**config.mk**
```make
export PLATFORM = asap7
export DESIGN_NAME = btn_cmd
export DESIGN_NICKNAME = d
export VERILOG_FILES = /design/src/rtl/btn_cmd.sv
export SDC_FILE = /design/constraint.sdc
export NUM_CORES = 1
export LEC_CHECK = 0
export BUFFER_PORTS_ARGS = -buffer_cell BUFx2_ASAP7_75t_R
export CORE_MARGIN = 1
export CORE_UTILIZATION = 55
export CORNER = BC
export CTS_BUF_LIST = BUFx8_ASAP7_75t_R
export CTS_CLUSTER_SIZE = 25
export DETAILED_ROUTE_END_ITERATION = 8
export HOLD_SLACK_MARGIN = 2.0
export PLACE_DENSITY = 0.89
export SLEW_MARGIN = 20
export SYNTH_ARGS = -nofsm -noshare
export SYNTH_HDL_FRONTEND = slang
export SYNTH_SLANG_ARGS = --single-unit
```
**constraint.sdc**
```tcl
# times in ps, capacitances in fF
create_clock -name clk -period 140 [get_ports clk]
set_input_delay 28 -clock clk [delete_from_list [all_inputs] [get_ports clk]]
set_output_delay 28 -clock clk [all_outputs]
set_load 1 [all_outputs]
```
**src/rtl/btn_cmd.sv**
```systemverilog
// btn_cmd: three synchronised, debounced pushbuttons feeding a run/direction
// command FSM with an optional run timeout.
module btn_cmd #(
    parameter int unsigned DB_CYCLES = 4,
    parameter logic [15:0] RUN_MAX   = 16'd0
) (
    input  logic clk,
    input  logic rst,
    input  logic btn_up,
    input  logic btn_dn,
    input  logic btn_stop,
    output logic act,
    output logic h_l,
    output logic cmd_err,
    output logic tmo
);

    localparam logic [7:0] DC_LAST = 8'(DB_CYCLES - 1);
    localparam int UP   = 0;
    localparam int DN   = 1;
    localparam int STOP = 2;

    typedef enum logic [1:0] {
        IDLE   = 2'd0,
        RUN_UP = 2'd1,
        RUN_DN = 2'd2
    } state_t;

    logic [2:0]  btn_s;
    logic [2:0]  s1_r;
    logic [2:0]  s2_r;
    logic [2:0]  db_r;
    logic [2:0]  rise_r;
    logic [7:0]  dc_r [3];

    state_t      state_r;
    state_t      state_s;
    logic [15:0] timer_r;
    logic [15:0] timer_s;
    logic        run_cmd_s;
    logic        cmd_err_s;
    logic        tmo_s;
    logic        act_s;
    logic        hl_s;

    assign btn_s = {btn_stop, btn_dn, btn_up};

    // Synchronise, debounce and edge-detect each button; rise fires with the 0->1 db update.
    always_ff @(posedge clk) begin
        if (rst) begin
            s1_r   <= 3'b000;
            s2_r   <= 3'b000;
            db_r   <= 3'b000;
            rise_r <= 3'b000;
            for (int i = 0; i < 3; i++) begin
                dc_r[i] <= 8'd0;
            end
        end else begin
            s1_r <= btn_s;
            s2_r <= s1_r;
            for (int i = 0; i < 3; i++) begin
                rise_r[i] <= 1'b0;
                if (s2_r[i] == db_r[i]) begin
                    dc_r[i] <= 8'd0;
                end else if (dc_r[i] < DC_LAST) begin
                    dc_r[i] <= dc_r[i] + 8'd1;
                end else begin
                    db_r[i]   <= s2_r[i];
                    dc_r[i]   <= 8'd0;
                    rise_r[i] <= s2_r[i];
                end
            end
        end
    end

    // Command arbitration, timeout detection and run-timer update.
    always_comb begin
        state_s   = state_r;
        timer_s   = 16'd0;
        run_cmd_s = 1'b0;
        cmd_err_s = 1'b0;
        tmo_s     = 1'b0;
        if (rise_r[STOP]) begin
            state_s = IDLE;
        end else if (rise_r[UP] && rise_r[DN]) begin
            cmd_err_s = 1'b1;
        end else if (rise_r[UP]) begin
            state_s   = RUN_UP;
            run_cmd_s = 1'b1;
        end else if (rise_r[DN]) begin
            state_s   = RUN_DN;
            run_cmd_s = 1'b1;
        end else if ((state_r != IDLE) && (RUN_MAX != 16'd0) &&
                     (timer_r >= (RUN_MAX - 16'd1))) begin
            // >= rather than == so a rejected conflict on the last count cannot skip the timeout
            state_s = IDLE;
            tmo_s   = 1'b1;
        end else begin
            state_s = state_r;
        end

        if ((state_s == IDLE) || run_cmd_s || (state_r == IDLE)) begin
            timer_s = 16'd0;
        end else begin
            timer_s = timer_r + 16'd1;
        end
    end

    // Output decode from the next state; h_l keeps the last run direction while idle.
    always_comb begin
        act_s = (state_s != IDLE);
        hl_s  = h_l;
        case (state_s)
            RUN_UP:  hl_s = 1'b1;
            RUN_DN:  hl_s = 1'b0;
            default: hl_s = h_l;
        endcase
    end

    // State, timer and registered outputs.
    always_ff @(posedge clk) begin
        if (rst) begin
            state_r <= IDLE;
            timer_r <= 16'd0;
            act     <= 1'b0;
            h_l     <= 1'b1;
            cmd_err <= 1'b0;
            tmo     <= 1'b0;
        end else begin
            state_r <= state_s;
            timer_r <= timer_s;
            act     <= act_s;
            h_l     <= hl_s;
            cmd_err <= cmd_err_s;
            tmo     <= tmo_s;
        end
    end

endmodule
```
=== After elaboration in Yosys (flattened, before gate mapping) ===
Memories as Yosys holds them, arrays and structs flattened.
Cells that the tools add are included.

* $add $sub $neg: 3
* $lt $le $gt $ge: 3
* Eq/ne operators: 5
* Mux-type cells: 50
* Bitwise gates (word level): 15
* Reduce and logical (&&, ||, !) cells: 10

{| class="wikitable"
|+ Operators by type and width
! operator !! count
|-
| $mux 8 || 9
|-
| $mux 1 || 36
|-
| $add 8x1->8 const B || 3
|-
| $lt 8x2->1 const B || 3
|-
| $or 1x1->1 || 9
|-
| $reduce_or 3->1 || 3
|-
| $mux 2 || 4
|-
| $not 1->1 || 6
|-
| $reduce_and 2->1 || 3
|-
| $reduce_bool 2->1 || 2
|-
| $eq 1x1->1 || 3
|-
| $eq 2x1->1 const B || 1
|-
| $eq 2x2->1 const B || 1
|-
| $pmux 1 s2 || 1
|-
| $reduce_or 2->1 || 1
|-
| $logic_and 1x1->1 || 1
|}

* Bits in registers: 17
* RAM bits: 24
* Bits of input ports: 5
* Output and inout bits: 4
* Logic and storage cells: 99
* Memories kept: 1

{| class="wikitable"
|+ Memory list
! name !! depth !! bits a word !! rd ports !! clocked after Yosys merged registers in !! write ports !! line !! RTL
|-
| dc_r || 3 || 8 || 3 || 0 || 3 || 34 || <nowiki>logic [7:0] dc_r [3];</nowiki>
|}

=== Longest topological paths before layout ===
Gate-level depths: netlist of run 1.
An unclocked memory read counts as a cell.

* Word-level depth: 8
* Gate-level depth with buffers: 4
* Depth with buffers taken out: 4

=== Worst setup path before layout of run 1 ===
No wires, ideal clock.

* Path kind: register -> register
* Start: memory dc_r[1][0]
* End: register rise_r[1]
* Library setup time: 15.0 ps
* Arrival time: 122.5 ps
* Required time: 125.0 ps
* Setup slack: 2.5 ps
* Stages on the path, launching flop included: 5
* Buffers on the path: 0
* Clock period less this slack: 137.5 ps
* Cells stage by stage: DFFHQNx1 > OA211x2 > AND5x2 > OR4x1 > INVx2

{| class="wikitable"
|+ RTL lines
! element !! line !! RTL
|-
| start, declared || 34 ||
|-
| end signal, assigned by index || 70 || <nowiki>rise_r[i] <= s2_r[i];</nowiki>
|-
| end, declared || 33 || <nowiki>logic [2:0] rise_r;</nowiki>
|}

==> flow_summary.yaml, run 1 <==
outcome:
  status: "finished, final reports clean"
sta:
  fin_worst_skew_ps: 1.92
  drv_slew: 0
  finalCritPeriodShare_pct: 97.3
  period_needed_ps: 136
  hold_violations: 0
  rsz0062_at_grt: "no"
  timing.hold.ws_ps: 3.51
  slew_headroom_pct: 77.8
  setup_ws_ps: 3.73
  setup_viol: 0
  tightest_slew_ps: 71.0
  tns_ps: 0
  max_freq_ghz: 7.34
die:
  die_x_um: 7.82
  rows: 21
  die_h_um: 7.82
  initial_core_util_pct: 56.9
  core_area_um2: 32.8
  boundaryPins: 9
  dieArea_um2: 61.2
setup_path:
  worstSetupPathType: "flip-flop to flip-flop"
  cp.depth: 4
  arrival_ps: 167
  cp_max_fo: 5
  critPathLaunchType: "flip-flop"
  path_buf_inv: 1
  worstPathRequired_ps: 170
  crit_chain: "OA211x2, AND5x2, OR4x1, INVx2"
  crit_path_max_incr_delay_ps: 42
  setup.worst_path.start: "dc_r[0][0]"
  rr_worst_depth: 4
  end_kind: "flip-flop"
  crit_path_top_delay_cell: "DFFHQNx1"
  path_delay_family: "simple AND/OR/NAND/NOR gates"
  r2r-start: "dc_r[0][0]"
  r2r_slack_ps: 4
route:
  drc: 0
  drtPass1Iterations: 2
  final_antenna_net_count: 0
  wl_um: 204
  vias: 902
  first_iter_violations: 23
  post_drt_wl_per_cell_um: 1.11
  route.detailed.vias_per_inst: 4.93
place:
  portBuffers: 7
  gp_congestion: 0.478
  dp_slack_ps: -2.72
  hpwlAfterDp_um: 150
  place_inst: 175
  dpl_cell_area_um2: 21.1
clock_network:
  postCtsSetupBuffers: 0
  cts-root-buf: "BUFx8"
  cts_tree: "done"
  cts_max_level: 2
  cts_buffers: 5
  path_clk_slew_ps: 12
  cts.sinks: 41
  clockBufferDepth: 2
  clkLatencyLatePin_ps: 36
final_layout:
  antenna_cells: 0
  finalNetCount: 145
  multi_input_comb_area_um2: 5.45
  fin_area_um2: 22.3
  n_fill_cell: 148
  final_layout_size_suffix_gt1_share_pct: 33.3
  seq_area_um2: 12.0
  final_util_pct: 68.0
  instances_no_fill: 183
  area_delta_synth_final_pct: 19.6
synthesis:
  synthDistinctLibCells: 18
  synth_compound_area_share_pct: 6.42
  syn-cell-area_um2: 18.6
  syn_inst: 109
  synth-simple-area-share_pct: 18.2
  synth-xor-area-share_pct: 2.58
  avgSynthCellArea_um2: 0.171
  synth_adder_area_share_pct: 2.11
  ys_seq_elements: 41
  synth_warnings: 1
  synth_comb_area_leader: "simple AND/OR/NAND/NOR gates"
  ys_seq_area_share_pct: 64.2
hold_path:
  hold_path_class: "input port to flip-flop"
  min_from: "btn_dn"
  min_path_cells: 2
grt:
  grt_overflow: 0
  track_usage_pct: 4.96
  grt_max_degree: 16
  grt_pass1_wl_um: 363
  grt_pass1_vias: 925
pwr:
  p_leak_nw: 12.2
  power_density_nw_per_um2: 37800
  ir_drop_uv: 20300
  power_uw: 841
flow_run:
  maxCapViolations: 0
[layout make-up]
| cell class | count | area share (%) |
|---|---|---|
| clock inverter | 2 | 0.524 |
| multi-input combinational | 44 | 24.5 |
| clock buffer | 6 | 4.71 |
| timing repair buffer | 10 | 3.47 |
| tap | 42 | 5.50 |
| sequential | 41 | 53.7 |
| inverter | 19 | 3.93 |
| tie | 19 | 3.73 |
[synth_stat cells]
master	n	share of area [%]
TIELOx1	1	0.23
AND4x2	6	3.8
AND5x2	3	4.7
INVx1	16	3.8
MAJx2	3	2.1
AO31x2	1	1.3
XOR2x2	3	2.6
DFFHQNx1	41	64
OA211x2	7	4.4
BUFx2	3	1.2
OR4x1	4	2.2
NOR2x1	3	1.4
AND3x1	2	0.94
INVx2	3	0.94
NAND2x1	7	3.3
BUFx3	1	0.47
AND2x2	4	1.9
AO221x1	1	0.78
[power breakdown]
group | switching [mW] | internal [mW] | total [mW]
Combinational | 0.0171 | 0.0183 | 0.0354
Sequential | 0.00903 | 0.451 | 0.461
Clock | 0.146 | 0.199 | 0.345
[worst paths after layout]
path,to
setup / recovery,rise_r[0]
hold / removal,s1_r[1]
setup reg to reg,rise_r[0]
hold reg to reg,s2_r[0]
[repair_timing]
| item | in CTS | in global routing |
|---|---|---|
| hold buffers | 0 | 0 |
| endpoints found under the setup margin | 0 | 1 |
| resized for setup | 0 | 0 |
[state kept, by name, summed over array words and instances, names as in the netlist, 2 cells and up]
signal,flops
s1_r,3
s2_r,3
rise_r,3
state_r,2
dc_r,24
db_r,3
[placed cells by master (no fill, tap or decap)]
cell type	count
NAND2x1	7
NOR2x1	3
AO31x2	1
AND3x1	2
DFFHQNx1	41
OR4x1	4
INVx1	17
MAJx2	3
AND4x2	6
INVx3	1
INVx2	3
TIELOx1	19
OA211x2	7
BUFx3	3
XOR2x2	3
AO221x1	1
BUFx2	7
BUFx8	6
AND5x2	3
AND2x2	4
[layer usage]
| layer | up-vias | track usage [%] | wire, µm |
|---|---|---|---|
| M3 | 29 | 10.1 | 104 |
| M4 | 7 | 2.57 | 15 |
| M6 | 0 | 0 | 0 |
| M2 | 468 | 8.88 | 77 |
| M1 | 398 | - | - |
| M7 | - | 0 | 0 |
| M5 | 0 | 3.03 | 7 |
[logic make-up after synthesis]
group,count (synthesis)
AOI/OAI and AO/OA,9
xor gates and xnor gates,3
adders and majority gates,3
buffers and inverters,23
DFF,41
other,1
and+or+nand+nor,29
Power figures use the tool's default switching activity.
==> run 2, diff against run 1 <==
==> config.mk (replaced) <==
export PLATFORM = asap7
export DESIGN_NAME = btn_cmd
export DESIGN_NICKNAME = d
export VERILOG_FILES = /design/src/rtl/btn_cmd.sv
export SDC_FILE = /design/constraint.sdc
export NUM_CORES = 1
export LEC_CHECK = 0
export ABC_AREA = 1
export BUFFER_PORTS_ARGS = -buffer_cell BUFx2_ASAP7_75t_R
export CORE_MARGIN = 1
export CORE_UTILIZATION = 56
export CORNER = BC
export CTS_BUF_LIST = BUFx8_ASAP7_75t_R
export CTS_CLUSTER_SIZE = 25
export DETAILED_ROUTE_END_ITERATION = 8
export HOLD_SLACK_MARGIN = 2.0
export PLACE_DENSITY = 0.9
export SYNTH_ARGS = -nofsm -noshare
export SYNTH_HDL_FRONTEND = slang
export SYNTH_SLANG_ARGS = --single-unit
==> flow_summary.yaml, run 2 <==
outcome:
  status: "finished, final reports clean"
sta:
  timing.hold.ws_ps: 3.44
  fin_worst_skew_ps: 1.46
  period_needed_ps: 125
  setup_viol: 0
  setup_ws_ps: 15.2
  tns_ps: 0
  rsz0062_at_grt: "no"
  drv_slew: 0
  hold_violations: 0
  max_freq_ghz: 8.01
  finalCritPeriodShare_pct: 89.1
  slew_headroom_pct: 86.6
  tightest_slew_ps: 42.8
synthesis:
  ys_top_cells_by_count: "DFFHQNx1, INVx1, NAND2x1"
  ys_seq_elements: 41
  yosysMostFrequentCell: "DFFHQNx1"
  avgSynthCellArea_um2: 0.159
  yosysTopAreaCell: "DFFHQNx1"
  synthArstFlopShare_pct: 0
  synth-main-ff-cell: "DFFHQNx1"
  netlist_top_cells_area: "DFFHQNx1, NOR2x2, NAND2x2, NAND2x1, NOR2x1"
  ys_seq_area_share_pct: 54.2
  synth_warnings: 1
  syn-cell-area_um2: 22.0
  synthDistinctLibCells: 22
  synth_top_area_share_pct: 54.2
  syn_inst: 139
pwr:
  p_sw_share_pct: 20.9
  comb_power_share_pct: 5.7
  seqPwrFrac_pct: 52.0
  p_sw_uw: 183
  pwr-share-clk_pct: 42.3
  internal-power_uw: 694
  ir_drop_uv: 10600
  p_leak_nw: 14.2
  power_uw: 877
  power_density_nw_per_um2: 34400
final_layout:
  layout.cells.most_common_list: "DFFHQNx1, INVx1, TIELOx1"
  fin_area_um2: 25.5
  layout_commonest_cell: "DFFHQNx1"
  antenna_cells: 0
  final_layout_size_suffix_gt1_share_pct: 27.6
  instances_no_fill: 214
  area_delta_synth_final_pct: 15.7
  largest_reg_flops: 24
  final_util_pct: 69.2
  top_register: "dc_r"
  finalNetCount: 174
die:
  initial_core_util_pct: 59.8
  die_x_um: 8.27
  boundaryPins: 9
  die_h_um: 8.27
  dieArea_um2: 68.5
  core_area_um2: 36.9
  rows: 22
setup_path:
  r2r_slack_ps: 22
  worstPathRequired_ps: 112
  worstSetupPathType: "flip-flop to primary output"
  regToRegEndpoint: "dc_r[0][0]"
  cp_max_fo: 2
  arrival_ps: 97
  r2r-start: "dc_r[0][0]"
  end_kind: "primary output"
  critPathLaunchType: "flip-flop"
  rr_worst_depth: 5
clock_network:
  clkLatencyLatePin_ps: 36
  cts-root-buf: "BUFx8"
  cts_hold_buffers: 0
  postCtsSetupBuffers: 0
  cts_max_level: 2
  cts_tree: "done"
  cts.sinks: 41
  clockBufferDepth: 2
  cts_resized: 0
  cts_buffers: 5
  path_clk_slew_ps: 12
place:
  portBuffers: 7
  place_inst: 206
  gp_congestion: 0.476
  hpwlAfterDp_um: 180
  dpl_cell_area_um2: 24.2
  dp_slack_ps: 17.3
route:
  final_antenna_net_count: 0
  first_iter_violations: 15
  wl_um: 228
  vias: 976
  route.detailed.vias_per_inst: 4.56
  drtPass1Iterations: 4
  drc: 0
  post_drt_wl_per_cell_um: 1.07
grt:
  grtUsagem2_pct: 8.36
  grt_pass1_vias: 1061
  busiest_layer: "M3"
  use_m4_pct: 3.01
  use_m3_pct: 11.1
  track_usage_pct: 5.03
  grt_max_degree: 13
  grt_overflow: 0
  grt_pass1_wl_um: 415
hold_path:
  min_from: "btn_up"
  hold_path_class: "input port to flip-flop"
  min_to: "s1_r[0]"
  min_path_cells: 2
flow_run:
  maxCapViolations: 0
## run 2: changes by cell type after synthesis, sizes merged, moves of 4 or more
cell / before / now
AND4: 6 / 1
AOI21: 0 / 6
INV: 19 / 24
NAND2: 7 / 20
NOR2: 3 / 20
OA211: 7 / 0
OAI21: 0 / 6
OR4: 4 / 0
## run 2: logic make-up after synthesis
family	count (synthesis)	synth area share, %
simple gates	51	26.6
xor+xnor	3	2.18
buf+inv	27	7.61
compound gates	16	9.19
other cells	1	0.198
flops	41	54.2
## run 2: how the worst max path moves through the flow
stage	startpoint	to	slack (ps)	cells after the start
floorplan	dc_r[0][0]	dc_r[0][0]	21	5
global placement	dc_r[0][0]	dc_r[0][0]	20	5
detailed placement	dc_r[0][0]	dc_r[0][0]	17	5
CTS	h_l	h_l	14	2
global route	h_l	h_l	12	2
finish	h_l	h_l	15	2
## run 2: worst max-delay path: stages (launching register included)
cell and delay (ps):
DFFHQNx1 36, INVx1 10, BUFx2 16
## run 2: power by group through the flow
stage,registers [mW],clock network [mW],logic [mW]
2_1_floorplan,0.468,0,0.0465
3_3_place_gp,0.468,0,0.0482
3_5_place_dp,0.469,0,0.0493
4_1_cts,0.457,0.376,0.0496
5_1_grt,0.457,0.386,0.0522
6_report,0.456,0.371,0.0497
## run 2: metal layers
| metal | wire length, µm | vias to the layer above | share of wire (%) |
|---|---|---|---|
| M4 | 13 | 8 | 5.7 |
| M2 | 80 | 496 | 35 |
| M7 | 0 | - | 0 |
| M3 | 128 | 19 | 56 |
| M1 | - | 453 | - |
| M6 | 0 | 0 | 0 |
| M5 | 6 | 0 | 2.6 |
## run 2: cell type report
| cell class | count | area [µm²] |
|---|---|---|
| Clock buffer | 7 | 1.22 |
| Clock inverter | 1 | 0.0583 |
| Fill cell | 177 | 11.4 |
| Inverter | 24 | 1.20 |
| Multi-Input combinational cell | 70 | 8.37 |
| Sequential cell | 41 | 12.0 |
| Tap cell | 44 | 1.28 |
| Tie cell | 19 | 0.831 |
| Timing Repair Buffer | 8 | 0.598 |
